===== config.mk =====
export PLATFORM = ihp-sg13g2
export DESIGN_NAME = cache_port_arbiter
export DESIGN_NICKNAME = d
export VERILOG_FILES = /design/src/rtl/cache_port_arbiter.sv
export SDC_FILE = /design/constraint.sdc
export NUM_CORES = 1
export LEC_CHECK = 0
export ABC_CLOCK_PERIOD_IN_PS = 4000
export BUFFER_PORTS_ARGS = -buffer_cell sg13g2_buf_2
export CAP_MARGIN = 15
export CORE_MARGIN = 20
export CORE_UTILIZATION = 51
export CTS_CLUSTER_SIZE = 8
export DETAILED_ROUTE_END_ITERATION = 10
export GPL_TIMING_DRIVEN = 1
export PLACE_DENSITY = 0.93
export RECOVER_POWER = 25
export SLEW_MARGIN = 40
export SYNTH_ARGS = -nofsm -noshare
export SYNTH_HDL_FRONTEND = slang
export SYNTH_SLANG_ARGS = --single-unit

===== constraint.sdc =====
create_clock -name clk -period 4 [get_ports clk]
set_clock_uncertainty 0.1 [all_clocks]
set_input_delay 0.2 -clock clk [delete_from_list [all_inputs] [get_ports clk]]
set_output_delay 0.2 -clock clk [all_outputs]
set_load 0.1 [all_outputs]

===== src/rtl/cache_port_arbiter.sv =====
// cache_port_arbiter
//   Two-master arbiter in front of a single cache port. It keeps at most one
//   transaction outstanding. The winner's request fields are latched on
//   accept. They are presented downstream until the cache grants. The
//   response, or a timeout error, is returned to the owner for exactly one
//   cycle.
//
// Ports
//   clk, reset_n                      clock, asynchronous active-low reset
//   m0_*_i / m1_*_i                   master requests: req, addr, wdata, we, be
//   m0_*_o / m1_*_o                   master responses: gnt, rvalid, rdata, error
//   s_req_o .. s_be_o                 downstream request, valid only in Issue
//   s_gnt_i, s_rvalid_i, s_rdata_i,   downstream grant and response
//   s_error_i
//   dbg_state                         current FSM state (Idle=0 Issue=1 Wait=2 Resp=3)
//
// Handshake
//   A master holds req until it sees gnt. gnt is combinational in the Idle
//   cycle that accepts the request. Downstream, s_req_o stays high with
//   stable fields until s_gnt_i is sampled high. s_rvalid_i may arrive in the
//   grant cycle or in any later cycle. Grants or responses seen outside
//   Issue/Wait are dropped.
module cache_port_arbiter #(
  parameter int RR_ENABLE      = 1,
  parameter int TIMEOUT_CYCLES = 256
) (
  input  logic        clk,
  input  logic        reset_n,
  input  logic        m0_req_i,
  input  logic [31:0] m0_addr_i,
  input  logic [31:0] m0_wdata_i,
  input  logic        m0_we_i,
  input  logic [3:0]  m0_be_i,
  input  logic        m1_req_i,
  input  logic [31:0] m1_addr_i,
  input  logic [31:0] m1_wdata_i,
  input  logic        m1_we_i,
  input  logic [3:0]  m1_be_i,
  output logic        m0_gnt_o,
  output logic        m0_rvalid_o,
  output logic [31:0] m0_rdata_o,
  output logic        m0_error_o,
  output logic        m1_gnt_o,
  output logic        m1_rvalid_o,
  output logic [31:0] m1_rdata_o,
  output logic        m1_error_o,
  output logic        s_req_o,
  output logic [31:0] s_addr_o,
  output logic [31:0] s_wdata_o,
  output logic        s_we_o,
  output logic [3:0]  s_be_o,
  input  logic        s_gnt_i,
  input  logic        s_rvalid_i,
  input  logic [31:0] s_rdata_i,
  input  logic        s_error_i,
  output logic [1:0]  dbg_state
);

  localparam int CW = $clog2(TIMEOUT_CYCLES) + 1;

  typedef enum logic [1:0] {
    IDLE  = 2'd0,
    ISSUE = 2'd1,
    WAIT  = 2'd2,
    RESP  = 2'd3
  } state_t;

  state_t          state_q, state_d;
  logic            last_owner_q;
  logic            owner_q;
  logic [31:0]     addr_q, wdata_q, rdata_q;
  logic            we_q, error_q;
  logic [3:0]      be_q;
  logic [CW-1:0]   cnt_q;

  logic            any_req, win1, accept, busy, complete, timeout;
  logic            rvalid0, rvalid1;

  // Arbitration: a tie goes to the master that was not served last
  // (round-robin), or always to master 0 (fixed priority).
  always_comb begin
    any_req = m0_req_i | m1_req_i;
    if (m0_req_i && m1_req_i) begin
      win1 = (RR_ENABLE != 0) ? ~last_owner_q : 1'b0;
    end else begin
      win1 = m1_req_i;
    end
    accept   = (state_q == IDLE) && any_req;
    busy     = (state_q == ISSUE) || (state_q == WAIT);
    complete = ((state_q == ISSUE) && s_gnt_i && s_rvalid_i) ||
               ((state_q == WAIT) && s_rvalid_i);
    // A real completion in the last allowed cycle beats the timeout.
    timeout  = busy && (cnt_q == CW'(TIMEOUT_CYCLES - 1)) && !complete;
  end

  always_comb begin
    state_d = state_q;
    case (state_q)
      IDLE:    if (accept) state_d = ISSUE;
      ISSUE: begin
        if (complete || timeout) state_d = RESP;
        else if (s_gnt_i)        state_d = WAIT;
      end
      WAIT:    if (complete || timeout) state_d = RESP;
      RESP:    state_d = IDLE;
      default: state_d = IDLE;
    endcase
  end

  always_ff @(posedge clk or negedge reset_n) begin
    if (!reset_n) begin
      state_q      <= IDLE;
      last_owner_q <= 1'b1;
      owner_q      <= 1'b0;
      addr_q       <= '0;
      wdata_q      <= '0;
      we_q         <= 1'b0;
      be_q         <= '0;
      rdata_q      <= '0;
      error_q      <= 1'b0;
      cnt_q        <= '0;
    end else begin
      state_q <= state_d;
      if (accept) begin
        owner_q <= win1;
        addr_q  <= win1 ? m1_addr_i  : m0_addr_i;
        wdata_q <= win1 ? m1_wdata_i : m0_wdata_i;
        we_q    <= win1 ? m1_we_i    : m0_we_i;
        be_q    <= win1 ? m1_be_i    : m0_be_i;
        cnt_q   <= '0;
      end
      if (busy) cnt_q <= cnt_q + CW'(1);
      if (complete) begin
        rdata_q <= s_rdata_i;
        error_q <= s_error_i;
      end else if (timeout) begin
        rdata_q <= '0;
        error_q <= 1'b1;
      end
      if (state_q == RESP) last_owner_q <= owner_q;
    end
  end

  // gnt is combinational from the request, so it is masked during reset.
  assign m0_gnt_o    = reset_n & accept & ~win1;
  assign m1_gnt_o    = reset_n & accept & win1;
  assign rvalid0     = (state_q == RESP) && !owner_q;
  assign rvalid1     = (state_q == RESP) && owner_q;
  assign m0_rvalid_o = rvalid0;
  assign m1_rvalid_o = rvalid1;
  assign m0_rdata_o  = rdata_q;
  assign m1_rdata_o  = rdata_q;
  assign m0_error_o  = error_q & rvalid0;
  assign m1_error_o  = error_q & rvalid1;
  assign s_req_o     = (state_q == ISSUE);
  assign s_addr_o    = addr_q;
  assign s_wdata_o   = wdata_q;
  assign s_we_o      = we_q;
  assign s_be_o      = be_q;
  assign dbg_state   = state_q;

endmodule


===== ihp-sg13g2_excerpts/config.mk =====
# From ihp-sg13g2/config.mk (excerpt)
# A value set with ?= is a default, which the design's own settings replace.
export DONT_USE_CELLS += \
sg13g2_lgcp_1 \
sg13g2_sighold \
sg13g2_slgcp_1 \
sg13g2_dfrbp_2
export IO_PLACER_V ?= Metal2
export IO_PLACER_H ?= Metal3
export MIN_ROUTING_LAYER    ?= Metal2
export MAX_ROUTING_LAYER    ?= Metal5

===== ihp-sg13g2_excerpts/tech.lef =====
# From ihp-sg13g2/lef/sg13g2_tech.lef (excerpt)
LAYER Metal1
  TYPE ROUTING ;
  DIRECTION HORIZONTAL ;
  PITCH 0.42 ;
  WIDTH 0.16 ;
END Metal1
LAYER Metal2
  TYPE ROUTING ;
  DIRECTION VERTICAL ;
  PITCH 0.48 ;
  WIDTH 0.20 ;
END Metal2
LAYER Metal3
  TYPE ROUTING ;
  DIRECTION HORIZONTAL ;
  PITCH 0.42 ;
  WIDTH 0.20 ;
END Metal3
LAYER Metal4
  TYPE ROUTING ;
  DIRECTION VERTICAL ;
  PITCH 0.48 ;
  WIDTH 0.20 ;
END Metal4
LAYER Metal5
  TYPE ROUTING ;
  DIRECTION HORIZONTAL ;
  PITCH 0.42 ;
  WIDTH 0.20 ;
END Metal5
# From ihp-sg13g2/lef/sg13g2_stdcell.lef (excerpt)
SITE CoreSite
  CLASS CORE ;
  SIZE 0.48 BY 3.78 ;
END CoreSite

===== ihp-sg13g2_excerpts/setRC.tcl =====
# From ihp-sg13g2/setRC.tcl (excerpt)
# Resistance in kohm and capacitance in pF, per um of wire. Final timing uses extracted values instead.
set_layer_rc -layer Metal2 -resistance 2.53519E-03 -capacitance 1.69121E-04
set_layer_rc -layer Metal3 -resistance 1.54329E-03 -capacitance 1.82832E-04
set_layer_rc -layer Metal4 -resistance 6.31424E-04 -capacitance 1.66454E-04
set_layer_rc -layer Metal5 -resistance 6.84051E-04 -capacitance 8.57431E-05
set_wire_rc -signal -resistance 2.07259E-03 -capacitance 1.73072E-04
set_wire_rc -clock -resistance 2.48603E-03 -capacitance 1.44812E-04

===== ihp-sg13g2_excerpts/cells.lib =====
/* Excerpt of the cell library that the flow read, with its values unchanged. Cells: for some kinds
   of gate, the type with the most total area after synthesis (run 1). It also covers part of the
   worst setup path after layout (run 1). Some of that path's arcs have their delay table, with only
   the index points near the path's slews and loads. Of an arc's conditions, only those that set its
   delay on the path are kept. Other cells, attributes and tables are omitted. */
/* ihp-sg13g2/lib/sg13g2_stdcell_typ_1p20V_25C.lib */
library (sg13g2_stdcell_typ_1p20V_25C) {
  delay_model : table_lookup;
  capacitive_load_unit (1,pf);
  leakage_power_unit : "1pW";
  time_unit : "1ns";
  voltage_unit : "1V";
  input_threshold_pct_fall : 50;
  input_threshold_pct_rise : 50;
  nom_temperature : 25;
  nom_voltage : 1.2;
  output_threshold_pct_fall : 50;
  output_threshold_pct_rise : 50;
  slew_lower_threshold_pct_fall : 20;
  slew_lower_threshold_pct_rise : 20;
  slew_upper_threshold_pct_fall : 80;
  slew_upper_threshold_pct_rise : 80;
  operating_conditions (sg13g2_stdcell_typ_1p20V_25C) {
    process : 1;
    temperature : 25;
    voltage : 1.2;
  }
  lu_table_template (TIMING_DELAY_7x7ds1) {
    variable_1 : input_net_transition;
    variable_2 : total_output_net_capacitance;
  }
  cell (sg13g2_buf_1) {
    area : 7.2576;
    cell_leakage_power : 110.317;
    pin (X) {
      direction : "output";
      function : "A";
      max_capacitance : 0.3;
      timing () {
        related_pin : "A";
        timing_sense : positive_unate;
        timing_type : combinational;
        cell_rise (TIMING_DELAY_7x7ds1) {
          index_1 ("0.174, 0.3294, 0.6408, 1.263");
          index_2 ("0.039, 0.0648, 0.108");
          values ( \
            "0.214343, 0.286279, 0.406452", \
            "0.246186, 0.317797, 0.437829", \
            "0.292117, 0.363637, 0.483223", \
            "0.358203, 0.429152, 0.5489" \
          );
        }
      }
    }
    pin (A) {
      direction : "input";
      capacitance : 0.00226339;
    }
  }
  cell (sg13g2_dfrbpq_1) {
    area : 48.9888;
    cell_leakage_power : 510.516;
    pin (Q) {
      direction : "output";
      function : "IQ";
      max_capacitance : 0.3;
      timing () {
        related_pin : "CLK";
        timing_sense : non_unate;
        timing_type : rising_edge;
        cell_fall (TIMING_DELAY_7x7ds1) {
          index_1 ("0.0186, 0.0966, 0.174");
          index_2 ("0.001, 0.0234");
          values ( \
            "0.154285, 0.209118", \
            "0.191894, 0.246853", \
            "0.217177, 0.272107" \
          );
        }
      }
    }
    pin (CLK) {
      direction : "input";
      capacitance : 0.00276968;
    }
    pin (D) {
      direction : "input";
      capacitance : 0.00141962;
    }
    pin (RESET_B) {
      direction : "input";
      capacitance : 0.00508666;
    }
    ff (IQ,IQN) {
      clear : "RESET_B'";
      clocked_on : "CLK";
      next_state : "D";
    }
  }
  cell (sg13g2_dlygate4sd3_1) {
    area : 16.3296;
    pin (X) {
      direction : "output";
      function : "A";
      max_capacitance : 0.3;
      timing () {
        related_pin : "A";
        timing_sense : positive_unate;
        timing_type : combinational;
        cell_fall (TIMING_DELAY_7x7ds1) {
          index_1 ("0.0186, 0.0966, 0.174");
          index_2 ("0.001, 0.0234");
          values ( \
            "0.35893, 0.437052", \
            "0.402075, 0.480173", \
            "0.438218, 0.516379" \
          );
        }
      }
    }
    pin (A) {
      direction : "input";
      capacitance : 0.00150175;
    }
  }
  cell (sg13g2_mux2_1) {
    area : 18.144;
    cell_leakage_power : 246.339;
    pin (X) {
      direction : "output";
      function : "(!S*A0)+(S*A1)";
      max_capacitance : 0.3;
      timing () {
        related_pin : "A0";
        timing_sense : positive_unate;
        timing_type : combinational;
        cell_fall (TIMING_DELAY_7x7ds1) {
          index_1 ("0.0186, 0.0966");
          index_2 ("0.001, 0.0234");
          values ( \
            "0.0971854, 0.171616", \
            "0.128783, 0.204304" \
          );
        }
      }
      timing () {
        related_pin : "S";
        timing_sense : negative_unate;
        timing_type : combinational;
        when : "(A0 * !A1)";
        cell_fall (TIMING_DELAY_7x7ds1) {
          index_1 ("0.0966, 0.174, 0.3294, 0.6408");
          index_2 ("0.001, 0.0234");
          values ( \
            "0.171992, 0.237997", \
            "0.193266, 0.259153", \
            "0.223782, 0.289763", \
            "0.268417, 0.334422" \
          );
        }
      }
    }
    pin (A0) {
      direction : "input";
      capacitance : 0.00278055;
    }
    pin (A1) {
      direction : "input";
      capacitance : 0.00288461;
    }
    pin (S) {
      direction : "input";
      capacitance : 0.00505031;
    }
  }
  cell (sg13g2_nand2_1) {
    area : 7.2576;
    cell_leakage_power : 81.2456;
    pin (Y) {
      direction : "output";
      function : "!(A*B)";
      max_capacitance : 0.3;
    }
    pin (A) {
      direction : "input";
      capacitance : 0.00288593;
    }
    pin (B) {
      direction : "input";
      capacitance : 0.00297812;
    }
  }
  cell (sg13g2_o21ai_1) {
    area : 9.072;
    pin (Y) {
      direction : "output";
      function : "!((A1+A2)*B1)";
      max_capacitance : 0.3;
      timing () {
        related_pin : "A1";
        timing_sense : negative_unate;
        timing_type : combinational;
        cell_rise (TIMING_DELAY_7x7ds1) {
          index_1 ("0.0186, 0.0966, 0.174");
          index_2 ("0.0234, 0.039, 0.0648");
          values ( \
            "0.223627, 0.330984, 0.508018", \
            "0.256032, 0.363672, 0.540956", \
            "0.283765, 0.391799, 0.569293" \
          );
        }
      }
    }
    pin (A1) {
      direction : "input";
      capacitance : 0.00337155;
    }
    pin (A2) {
      direction : "input";
      capacitance : 0.0033406;
    }
    pin (B1) {
      direction : "input";
      capacitance : 0.00320963;
    }
  }
}

; Word level (Yosys, flattened, before mapping)
; Cells that the tools add are included.
[op_classes]
addsub = 1
eq_ne = 7
mux = 16
bitwise_logic = 8
n_reduce_logical = 18
[op_table]
columns = op, n
row1 = 32-bit two-way mux, 4
row2 = 9-bit two-way mux, 2
row3 = "9-bit by 1-bit adder with 9-bit output, second input constant", 1
row4 = "9-bit by 8-bit == test with 1-bit output, second input constant", 1
row5 = 1-bit logical AND, 9
row6 = 2-bit two-way mux, 4
row7 = 2-bit one-hot mux with 4 select lines, 1
row8 = 1-bit bitwise AND, 5
row9 = "2-bit == test, second input constant", 2
row10 = 1-bit two-way mux, 4
row11 = 4-bit two-way mux, 1
row12 = 2-bit nonzero test, 2
row13 = 1-bit logical OR, 3
row14 = "3-bit by 1-bit != test with 1-bit output, second input constant", 1
row15 = 3-bit AND reduction, 1
row16 = "2-bit by 1-bit == test with 1-bit output, second input constant", 1
row17 = 1-bit zero test, 2
row18 = 2-bit zero test, 1
row19 = "2-bit by 1-bit != test with 1-bit output, second input constant", 1
row20 = "2-bit != test, second input constant", 1
row21 = 1-bit NOT, 2
row22 = 1-bit OR, 1
[totals]
regBits = 115
inputBits = 177
output_inout_bits = 142

; Depth between registers and ports, before layout
; Gate-level depths: netlist (run 1).
[logic_depth]
word_depth = 9
ltp_mapped = 8
depth_no_buf = 4

; Least setup slack after synthesis (run 1)
; OpenSTA, ideal clock, no wires.
[synth_path]
kind = register to output
from = register state_q[0], in the netlist dbg_state[0]
to = output port m0_error_o
t_arrival_ns = 2.037
required_ns = 3.700
setup_slack_ns = 1.663
stages_incl_launch_ff = 6
path_buffers = 2
cell_sequence = dfrbpq_1 buf_8 buf_1 nand2_1 nor2_1 and2_1
[synth_between]
elab_chain_len = 3
[synth_rtl]
columns = element, line_no
row1 = start: declaration, 68  ; state_t state_q, state_d;
row2 = start signal: assignment, 123  ; state_q <= state_d;
row3 = 2-bit == test, 147  ; assign rvalid0 = (state_q == RESP) && !owner_q;
row4 = 1-bit logical AND, 147
row5 = net m0_rvalid_o, 40  ; output logic m0_rvalid_o,
row6 = 1-bit bitwise AND, 153  ; assign m0_error_o = error_q & rvalid0;
row7 = end: declaration, 42  ; output logic m0_error_o,
; The timed path passes the listed nets, and every way through them passes these cells.

; Final worst setup path (run 1)
[layout_path]
from = register last_owner_q
to = register addr_q[1], in the netlist s_addr_o[1]
[layout_between]
elab_chain_len = 3
[layout_rtl]
columns = element, line_no
row1 = start: declaration, 69  ; logic last_owner_q;
row2 = start signal: assignment, 140  ; if (state_q == RESP) last_owner_q <= owner_q;
row3 = 1-bit NOT, 84  ; win1 = (RR_ENABLE != 0) ? ~last_owner_q : 1'b0;
row4 = 1-bit two-way mux, 83  ; if (m0_req_i && m1_req_i) begin
row5 = 32-bit two-way mux, 126  ; addr_q <= win1 ? m1_addr_i : m0_addr_i;
row6 = end signal: assignment, 126
row7 = end: declaration, 71  ; logic [31:0] addr_q, wdata_q, rdata_q;
; Every way passes these cells.
; A chain may end at the register's enable or synchronous reset.

; Cells and area after synthesis (run 1), for the excerpt's cell types
[synth_cells_by_type]
columns = cell_type, n, area_um2
row1 = dfrbpq_1, 115, 5633.7
row2 = mux2_1, 138, 2503.9
row3 = nand2_1, 72, 522.5
row4 = buf_1, 58, 420.9
row5 = o21ai_1, 42, 381.0
row6 = other types (24), 83, 872.6
row7 = total, 508, 10334.7

; Worst setup path after layout (run 1), arc by arc
; Extracted parasitics: loads include the wires, and delays are computed at the effective capacitance, not at the whole load.
[layout_launch]
kind = register to register
launch_clk_at_ns = 0.3530
[layout_path_arcs]
columns = cell_type, arc, edge_in_out, input_wire_delay_ns, input_slew_ns, load_cap_pF, cell_delay_ns
row1 = dfrbpq_1, CLK->Q, rise->fall, 0.0000, 0.0222, 0.0140, 0.1878
row2 = o21ai_1, A1->Y, fall->rise, 0.0000, 0.0510, 0.0496, 0.4160
row3 = buf_1, A->X, rise->rise, 0.0011, 0.5050, 0.0447, 0.2874
row4 = buf_1, A->X, rise->rise, 0.0011, 0.1888, 0.0539, 0.2580
row5 = mux2_1, S->X, rise->fall, 0.0013, 0.2241, 0.0039, 0.2117
row6 = dlygate4sd3_1, A->X, fall->fall, 0.0000, 0.0371, 0.0054, 0.3846
row7 = mux2_1, A0->X, fall->fall, 0.0001, 0.0436, 0.0040, 0.1172
[layout_capture]
t_arrival_ns = 2.2194
required_ns = 4.1363
setup_slack_ns = 1.9169

==> impl_metrics.py, run 1 <==
metrics = {
    "sta": {
        "max_freq_mhz": 480,
        "setup_violations": 0,
        "worst_pin_slew_ns": 0.505,
        "slew_headroom": 0.799,
        "slew_viol_final": 0,
        "period_minus_slack_ns": 2.08,
        "drv_fanout": 1,
        "fin_crit_sh": 0.521,
        "hold_viol": 0,
        "rsz0062_at_grt": "false",
        "setup_tns_ns": 0,
    },
    "final_layout": {
        "diodes": 0,
        "layout_commonest_cell": "buf_2",
        "layout_common_cells": "318 x buf_2, 138 x mux2_1, 115 x dfrbpq_1",
        "nets": 1078,
        "syn2layout_area_growth_pct": 47.1,
        "drive_above_1_share": 0.405,
    },
    "worst_setup_path": {
        "rr_worst_depth": 6,
        "worstPathMaxFanout": 8,
        "required_ns": 4.14,
        "crit_type": "reg2reg",
        "worstSetupEndpointType": "register",
        "r2r_end": "s_addr_o[1]$_DFFE_PN0P_",
        "critPathArrivalTime_ns": 2.22,
        "cp-start-kind": "register",
        "r2r_start": "last_owner_q$_DFFE_PN1P_",
        "rrSetupSlack_ns": 1.92,
    },
    "routing": {
        "metal3_length_um": 12300,
        "wl_metal4_um": 1660,
        "drt-metal2-wl_um": 17000,
        "post_drt_wl_per_cell_um": 33.9,
        "drt_wl_total_um": 30900,
        "drt_iter0_drc": 365,
        "remaining_drc_errors": 0,
        "viasPerCell": 5.96,
        "dr_total_vias": 5439,
        "drtPass1Iterations": 5,
        "postRouteAntennaNets": 0,
    },
    "clock_tree": {
        "cts_tree": "built",
        "clk_pin_slew_ns": 0.02,
        "cts_sinks": 115,
        "clkLatencyLatePin_ns": 0.35,
        "clock_path_buffers": 3,
        "cts_setup_buffers": 0,
        "numCtsBuffers": 49,
        "h-tree-depth": 5,
        "root_buffer": "buf_8",
    },
    "die": {
        "fp.dieW_um": 182,
        "boundaryPins": 319,
        "core_sq_um": 19300,
        "dieHeight_um": 182,
        "start_util": 0.535,
        "rows": 36,
        "die-area_sq_um": 33300,
        "tap_cells": 0,
    },
    "global_routing": {
        "grt_use_metal2": 0.329,
        "grt_max_degree": 17,
        "grt_usage": 0.121,
        "use_metal4": 0.00781,
        "grt_pass1_wl_um": 44600,
        "use_metal3": 0.167,
        "grt_overflow": 0,
        "grt_pass1_vias": 5611,
        "grt-busiest-layer": "Metal2",
        "antenna_found_initial": 0,
    },
    "placed_design": {
        "hpwlAfterDp_um": 21700,
        "gp_congestion": 0.613,
        "numPortBuffers": 318,
    },
    "logic_synthesis": {
        "syn_avg_cell_area_sq_um": 20.3,
        "synth_top_area_share": 0.545,
        "syn-cell-area_sq_um": 10300,
        "yosys_warnings": 1,
        "synthDistinctLibCells": 29,
        "synth-seq-cells": 115,
        "syn_nets": 685,
        "yosysTopAreaCell": "dfrbpq_1",
        "synthesis.instances": 508,
        "dominantRegCellSynth": "dfrbpq_1",
        "synth_seq_area_share": 0.545,
        "synth_area_leaders": "dfrbpq_1 55%, mux2_1 24%, nand2_1 5.1%, buf_1 4.1%, o21ai_1 3.7%",
    },
    "min_path": {
        "hp-start": "m0_addr_i[17]",
        "hp-class": "in2reg",
        "hold_end": "s_addr_o[17]$_DFFE_PN0P_",
        "min_path_cells": 3,
    },
    "pwr": {
        "power_density_nw_per_um2": 529,
        "pwr-share-seq": 0.317,
        "p_clk_frac": 0.208,
        "p_total_uw": 8040,
        "p_comb_frac": 0.475,
        "p_int_uw": 4390,
        "vdd_ir_drop_max_mv": 5.56,
        "p_sw_uw": 3650,
        "switching_share": 0.454,
        "p_leak_uw": 0.429,
    },
    "outcome": {
        "status": "finished with violations",
        "violations": "fanout limit",
    },
    "job": {
        "cap_violations": 0,
    },
}
-- routing by layer --
layer | part of all wire | up-vias
Metal3 | 0.40 | 224
Metal2 | 0.55 | 2591
Metal4 | 0.054 | 0
Metal1 | - | 2624
Metal5 | 0 | -
-- through the flow --
step	cell area (sq um)	util	worst slack, ns	cells	hold slack [ns]
finish	15200	0.787	1.92	912	0.0268
global route	15200	0.787	1.85	912	0.000670
CTS	15200	0.785	2.00	910	0.00820
detailed placement	13000	0.675	1.91	814	0.193
global placement	13000	0.675	1.98	814	0.183
floorplan	10300	-	1.66	508	0.170
-- synthesized netlist by cell type (2+ instances only) --
master and number:
mux2_1 138, nor2b_1 3, o21ai_1 42, and3_1 2, buf_8 4, buf_2 5, and4_1 2, nand2_1 72
a21oi_1 5, buf_4 2, a221oi_1 3, nor2_1 8, and2_1 5, inv_1 10, dfrbpq_1 115, xor2_1 2
nand3_1 11, nand4_1 4, nor3_1 2, nand3b_1 2, a21o_1 3, buf_1 58, a22oi_1 3, nand2b_1 2
-- logic make-up after synthesis --
family / count (synthesis) / share of synthesized area
buffers and inverters: 79 / 0.0623
AND/OR/NAND/NOR: 117 / 0.0938
flip-flops: 115 / 0.545
multiplexers: 138 / 0.242
XOR/XNOR: 3 / 0.00421
AO/OA/AOI/OAI: 56 / 0.0523
-- worst max-delay path: stages (launching register included) --
cell	delay [ns]
dfrbpq_1	0.19
o21ai_1	0.42
buf_1	0.29
buf_1	0.26
mux2_1	0.21
dlygate4sd3_1	0.38
mux2_1	0.12
-- registers in the layout, indices dropped and copies added (netlist names) --
signal,flops
m0_rdata_o,32
owner_q,1
s_be_o,4
s_we_o,1
s_wdata_o,32
cnt_q,9
last_owner_q,1
error_q,1
s_addr_o,32
dbg_state,2
-- power groups by stage --
stage	sequential, uW	clock (uW)	combinational [uW]
6_report	2550	1670	3820
2_1_floorplan	4190	0	1360
4_1_cts	2540	1670	3800
3_5_place_dp	2540	0	3760
5_1_grt	2590	1740	3940
3_3_place_gp	2530	0	3720
-- worst max path at each step --
| stage | end | cells after the start | from |
|---|---|---|---|
| 6_report | s_addr_o[1]$_DFFE_PN0P_ | 6 | last_owner_q$_DFFE_PN1P_ |
| 5_1_grt | s_addr_o[1]$_DFFE_PN0P_ | 6 | last_owner_q$_DFFE_PN1P_ |
| 4_1_cts | s_addr_o[24]$_DFFE_PN0P_ | 6 | last_owner_q$_DFFE_PN1P_ |
| 3_5_place_dp | s_addr_o[24]$_DFFE_PN0P_ | 8 | m0_req_i |
| 3_3_place_gp | s_addr_o[29]$_DFFE_PN0P_ | 8 | m0_req_i |
| 2_1_floorplan | m0_error_o | 5 | dbg_state[0]$_DFFE_PN0P_ |
-- final cells by class --
| cell class | instances | area (sq um) |
|---|---|---|
| flip-flops and latches | 115 | 5630 |
| clock buffers | 49 | 1500 |
| fillers | 654 | 4130 |
| repair buffers | 411 | 3890 |
| multi-input cells | 314 | 4060 |
| inverters | 10 | 54.4 |
| clock inverters | 13 | 70.8 |
-- timing repair --
| action | 4_1_cts | 5_1_grt |
|---|---|---|
| endpoints found under the hold margin | 34 | 1 |
| resized for setup | 0 | 0 |
| hold buffers | 34 | 2 |
(Power assumes the default switching activity.)
==> run 2: changes to the inputs <==
- ABC_CLOCK_PERIOD_IN_PS: 4000 -> 1750
- CORE_UTILIZATION: 51 -> 43
- PLACE_DENSITY: 0.93 -> 0.83
- clock period: 4 -> 1.75 ns (I/O delays scaled with it)
==> impl_metrics.py, run 2 (synthesized netlist as in run 1, its figures left out) <==
metrics = {
    "pwr": {
        "pwr-share-seq": 0.310,
        "switching_share": 0.449,
        "p_clk_frac": 0.202,
        "p_sw_uw": 8460,
        "p_leak_uw": 0.575,
        "p_comb_frac": 0.488,
        "power_density_nw_per_um2": 1060,
        "vdd_ir_drop_max_mv": 11.1,
        "p_total_uw": 18800,
        "p_int_uw": 10400,
    },
    "clock_tree": {
        "clk_pin_slew_ns": 0.02,
        "h-tree-depth": 5,
        "clkLatencyLatePin_ns": 0.36,
        "numCtsBuffers": 49,
        "cts_tree": "built",
        "clock_path_buffers": 3,
        "cts_setup_buffers": 0,
        "root_buffer": "buf_8",
        "cts_sinks": 115,
    },
    "sta": {
        "slew_viol_final": 0,
        "hold_viol": 0,
        "slew_headroom": 0.901,
        "setup_violations": 0,
        "fin_crit_sh": 0.962,
        "rsz0062_at_grt": "false",
        "timing.hold.ws_ns": 0.0308,
        "max_freq_mhz": 594,
        "worst_pin_slew_ns": 0.248,
        "drv_fanout": 1,
        "period_minus_slack_ns": 1.68,
    },
    "die": {
        "tap_cells": 0,
        "rows": 40,
        "start_util": 0.442,
        "fp.dieW_um": 195,
        "dieHeight_um": 195,
        "die-area_sq_um": 38000,
        "boundaryPins": 319,
        "core_sq_um": 23400,
    },
    "placed_design": {
        "numPortBuffers": 318,
        "hpwlAfterDp_um": 22000,
        "dpl_cell_area_sq_um": 13200,
        "placed_cells_incl_taps": 831,
        "gp_congestion": 0.644,
    },
    "worst_setup_path": {
        "path_common_cell": "mux2_1",
        "required_ns": 1.89,
        "cp-startpoint": "last_owner_q$_DFFE_PN1P_",
        "crit_chain": "o21ai_1 > buf_8 > buf_1 > mux2_1 > dlygate4sd3_1 > mux2_1",
        "rr_worst_depth": 6,
        "worstSetupEndpointType": "register",
        "critPathArrivalTime_ns": 1.82,
        "r2r_end": "s_wdata_o[27]$_DFFE_PN0P_",
        "slowest_stage": "dlygate4sd3_1",
        "critPathMaxStageDelay_ns": 0.41,
        "crit_end": "s_wdata_o[27]$_DFFE_PN0P_",
        "cp-start-kind": "register",
        "rrSetupSlack_ns": 0.07,
        "r2r_start": "last_owner_q$_DFFE_PN1P_",
        "crit_type": "reg2reg",
        "worstPathMaxFanout": 8,
    },
    "global_routing": {
        "grt_pass1_wl_um": 51900,
        "grt_pass1_vias": 6277,
        "antenna_found_initial": 0,
        "grt_usage": 0.122,
        "grt_max_degree": 17,
        "grt_overflow": 0,
    },
    "final_layout": {
        "nets": 1234,
        "layout_commonest_cell": "buf_2",
        "drive_above_1_share": 0.359,
        "diodes": 0,
        "syn2layout_area_growth_pct": 71.1,
        "layout_common_cells": "322 x buf_2, 175 x dlygate4sd3_1, 138 x mux2_1",
        "final_cell_area_sq_um": 17700,
        "layoutNonFillerInstCount": 1068,
    },
    "routing": {
        "metal3_length_um": 14600,
        "drt_iter0_drc": 385,
        "drt_wl_total_um": 35700,
        "remaining_drc_errors": 0,
        "wl_metal4_um": 1440,
        "post_drt_wl_per_cell_um": 33.4,
        "drt-metal2-wl_um": 19700,
        "dr_total_vias": 6120,
        "viasPerCell": 5.73,
        "postRouteAntennaNets": 0,
        "drtPass1Iterations": 5,
    },
    "min_path": {
        "hp-class": "in2reg",
        "min_path_cells": 5,
    },
    "job": {
        "cap_violations": 0,
    },
    "outcome": {
        "violations": "fanout limit",
        "status": "finished with violations",
    },
}
run 2: layout make-up:
| type | instances | area, sq um |
|---|---|---|
| timing repair buffer | 567 | 6350 |
| clock inverter | 13 | 70.8 |
| inverter | 10 | 54.4 |
| sequential | 115 | 5630 |
| fill | 827 | 5680 |
| clock buffer | 49 | 1500 |
| multi-input combinational | 314 | 4070 |
run 2: power groups by stage:
| stage | Sequential, uW | Clock, uW | Combinational (uW) |
|---|---|---|---|
| 2_1_floorplan | 9580 | 0 | 3120 |
| 3_3_place_gp | 5770 | 0 | 8590 |
| 3_5_place_dp | 5800 | 0 | 8650 |
| 4_1_cts | 5800 | 3810 | 9040 |
| 5_1_grt | 5940 | 3970 | 9480 |
| 6_report | 5850 | 3800 | 9180 |
run 2: worst min-delay path by stage:
stage | from | end
2_1_floorplan | reset_n | cnt_q[0]$_DFFE_PN0P_
3_3_place_gp | s_rdata_i[28] | m0_rdata_o[28]$_DFFE_PN0P_
3_5_place_dp | s_rdata_i[30] | m0_rdata_o[30]$_DFFE_PN0P_
4_1_cts | m1_req_i | cnt_q[0]$_DFFE_PN0P_
5_1_grt | m0_req_i | cnt_q[0]$_DFFE_PN0P_
6_report | m0_req_i | cnt_q[0]$_DFFE_PN0P_
run 2: timing repair:
item / CTS / global route
hold buffers: 175 / 0
resized for setup: 0 / 6
endpoints found under the setup margin: 0 / 23
hold endpoints to repair: 108 / 0
run 2: per-stage QoR:
| stage | setup TNS (ns) | utilization | setup WS, ns |
|---|---|---|---|
| floorplan | -0.419 | - | -0.145 |
| global placement | 0 | 0.567 | 0.402 |
| detailed placement | 0 | 0.567 | 0.362 |
| CTS | 0 | 0.756 | 0.0189 |
| global route | 0 | 0.757 | 0.00804 |
| finish | 0 | 0.757 | 0.0659 |
run 2: routing by layer:
layer,vias to the layer above,share of wire,global-route usage
Metal2,2957,0.55,0.331
Metal1,2928,-,-
Metal3,233,0.41,0.172
Metal4,2,0.040,0.00348
Metal5,-,0.000056,0
run 2: critical path: cells and delay by family (launching register included):
family                 cells  cell delay, ns
buffers and inverters      3            0.77
muxes                      2            0.37
DFF                        1            0.18
AOI/OAI and AO/OA          1            0.15
==> run 3: changes to the inputs <==
- ABC_CLOCK_PERIOD_IN_PS: 1750 -> default
- CORE_UTILIZATION: 43 -> 30
- PLACE_DENSITY: 0.83 -> 0.63
==> impl_metrics.py, run 3 (synthesized netlist as in run 1, its figures left out) <==
metrics = {
    "sta": {
        "rsz0062_at_grt": "false",
        "period_minus_slack_ns": 1.69,
        "max_freq_mhz": 593,
        "worst_pin_slew_ns": 0.447,
        "hold_viol": 0,
        "slew_viol_final": 0,
        "setup_violations": 0,
        "slew_headroom": 0.822,
        "fin_crit_sh": 0.964,
        "drv_fanout": 1,
        "setup_tns_ns": 0,
    },
    "pwr": {
        "p_sw_uw": 8250,
        "p_comb_frac": 0.485,
        "p_int_uw": 10300,
        "switching_share": 0.445,
        "power_density_nw_per_um2": 1050,
        "vdd_ir_drop_max_mv": 11.8,
        "pwr-share-seq": 0.313,
        "p_leak_uw": 1.19,
        "p_clk_frac": 0.203,
    },
    "placed_design": {
        "placed_cells_incl_taps": 824,
        "gp_congestion": 0.596,
        "numPortBuffers": 318,
        "hpwlAfterDp_um": 22400,
    },
    "worst_setup_path": {
        "worstSetupEndpointType": "register",
        "crit_type": "in2reg",
        "cp-start-kind": "input pin",
        "critPathArrivalTime_ns": 1.83,
        "worstPathMaxFanout": 8,
        "required_ns": 1.89,
    },
    "clock_tree": {
        "root_buffer": "buf_8",
        "clkLatencyLatePin_ns": 0.36,
        "cts_tree": "built",
        "clk_pin_slew_ns": 0.02,
        "clock_path_buffers": 3,
        "cts_sinks": 115,
        "numCtsBuffers": 49,
        "h-tree-depth": 5,
        "cts_setup_buffers": 0,
    },
    "routing": {
        "drt-metal2-wl_um": 18500,
        "postRouteAntennaNets": 0,
        "dr_total_vias": 5638,
        "post_drt_wl_per_cell_um": 30.4,
        "drtPass1Iterations": 4,
        "drt_iter0_drc": 230,
        "drt_wl_total_um": 32300,
        "metal3_length_um": 13300,
        "wl_metal4_um": 589,
        "viasPerCell": 5.31,
        "remaining_drc_errors": 0,
    },
    "job": {
        "cap_violations": 0,
    },
    "global_routing": {
        "grt_usage": 0.0816,
        "grt_overflow": 0,
        "grt_max_degree": 17,
        "grt_pass1_wl_um": 46300,
        "antenna_found_initial": 0,
        "grt_pass1_vias": 5939,
    },
    "die": {
        "fp.dieW_um": 226,
        "rows": 48,
        "boundaryPins": 319,
        "core_sq_um": 33600,
        "dieHeight_um": 226,
        "die-area_sq_um": 50900,
        "tap_cells": 0,
        "start_util": 0.307,
    },
    "final_layout": {
        "diodes": 0,
        "syn2layout_area_growth_pct": 70.8,
        "layout_commonest_cell": "buf_2",
        "nets": 1228,
        "layout_common_cells": "309 x buf_2, 176 x dlygate4sd3_1, 138 x mux2_1",
        "drive_above_1_share": 0.347,
        "fillCellCount": 1767,
        "layoutNonFillerInstCount": 1062,
    },
    "outcome": {
        "violations": "fanout limit",
        "status": "finished with violations",
    },
    "min_path": {
        "hp-class": "in2reg",
    },
}
==> run 3: changes by cell type in the layout (fill, tap and decap cells not counted) <==
cell,delta
buf_16,+1
nand2b_2,+1
buf_1,+8
dlygate4sd3_1,+1
nand2b_1,-1
buf_2,-13
buf_4,-3
==> run 3: worst paths after layout <==
path	from	endpoint	slack [ns]	cells after the start
setup reg to reg	last_owner_q$_DFFE_PN1P_	s_addr_o[20]$_DFFE_PN0P_	0.09	6
setup / recovery	m1_req_i	s_be_o[0]$_DFFE_PN0P_	0.06	8
hold reg to reg	cnt_q[8]$_DFFE_PN0P_	cnt_q[8]$_DFFE_PN0P_	0.20	1
hold / removal	m0_req_i	cnt_q[1]$_DFFE_PN0P_	0.03	4
max in group asynchronous	reset_n	s_addr_o[24]$_DFFE_PN0P_	0.71	4
min in group asynchronous	reset_n	m0_rdata_o[19]$_DFFE_PN0P_	0.46	3
==> run 3: metal layers <==
| layer | GRT usage | share of wire |
|---|---|---|
| Metal5 | 0 | 0 |
| Metal4 | 0.000861 | 0.018 |
| Metal3 | 0.119 | 0.41 |
| Metal2 | 0.218 | 0.57 |
==> run 3: critical path: stages <==
cell           delay, ns
dlygate4sd3_1       0.36
buf_2               0.08
nor2_1              0.23
nand2b_2            0.21
buf_4               0.14
buf_2               0.15
mux2_1              0.18
dlygate4sd3_1       0.38
==> run 3: layout make-up <==
| cell class | instances | area (sq um) | share of cell area |
|---|---|---|---|
| clock inverter | 13 | 70.8 | 0.00401 |
| multi-input combinational | 314 | 4080 | 0.231 |
| sequential | 115 | 5630 | 0.319 |
| timing repair buffer | 561 | 6310 | 0.357 |
| clock buffer | 49 | 1500 | 0.0852 |
| inverter | 10 | 54.4 | 0.00308 |
==> run 3: what timing repair did <==
action | in CTS | in global routing
hold buffers | 176 | 0
gates resized for setup | 0 | 5
hold endpoints to repair | 108 | 0
setup endpoints to repair | 0 | 17
==> run 3: through the flow <==
step / utilization / hold slack, ns / total power [uW] / cell area, sq um / setup slack, ns
after floorplan: - / 0.0831 / 12700 / 10400 / -0.145
after global routing: 0.525 / 0.0255 / 19100 / 17600 / 0.00229
after detailed placement: 0.393 / 0.151 / 14500 / 13200 / 0.293
after CTS: 0.526 / 0.0151 / 18600 / 17700 / 0.0122
after global placement: 0.393 / 0.149 / 14500 / 13200 / 0.332
final: 0.525 / 0.0276 / 18500 / 17600 / 0.0630
==> run 3: power groups by stage <==
stage / sequential, uW / clock [uW] / combinational, uW
global route: 5920 / 3950 / 9270
CTS: 5810 / 3810 / 9000
floorplan: 9580 / 0 / 3120
global placement: 5800 / 0 / 8660
finish: 5800 / 3760 / 8980
detailed placement: 5810 / 0 / 8690
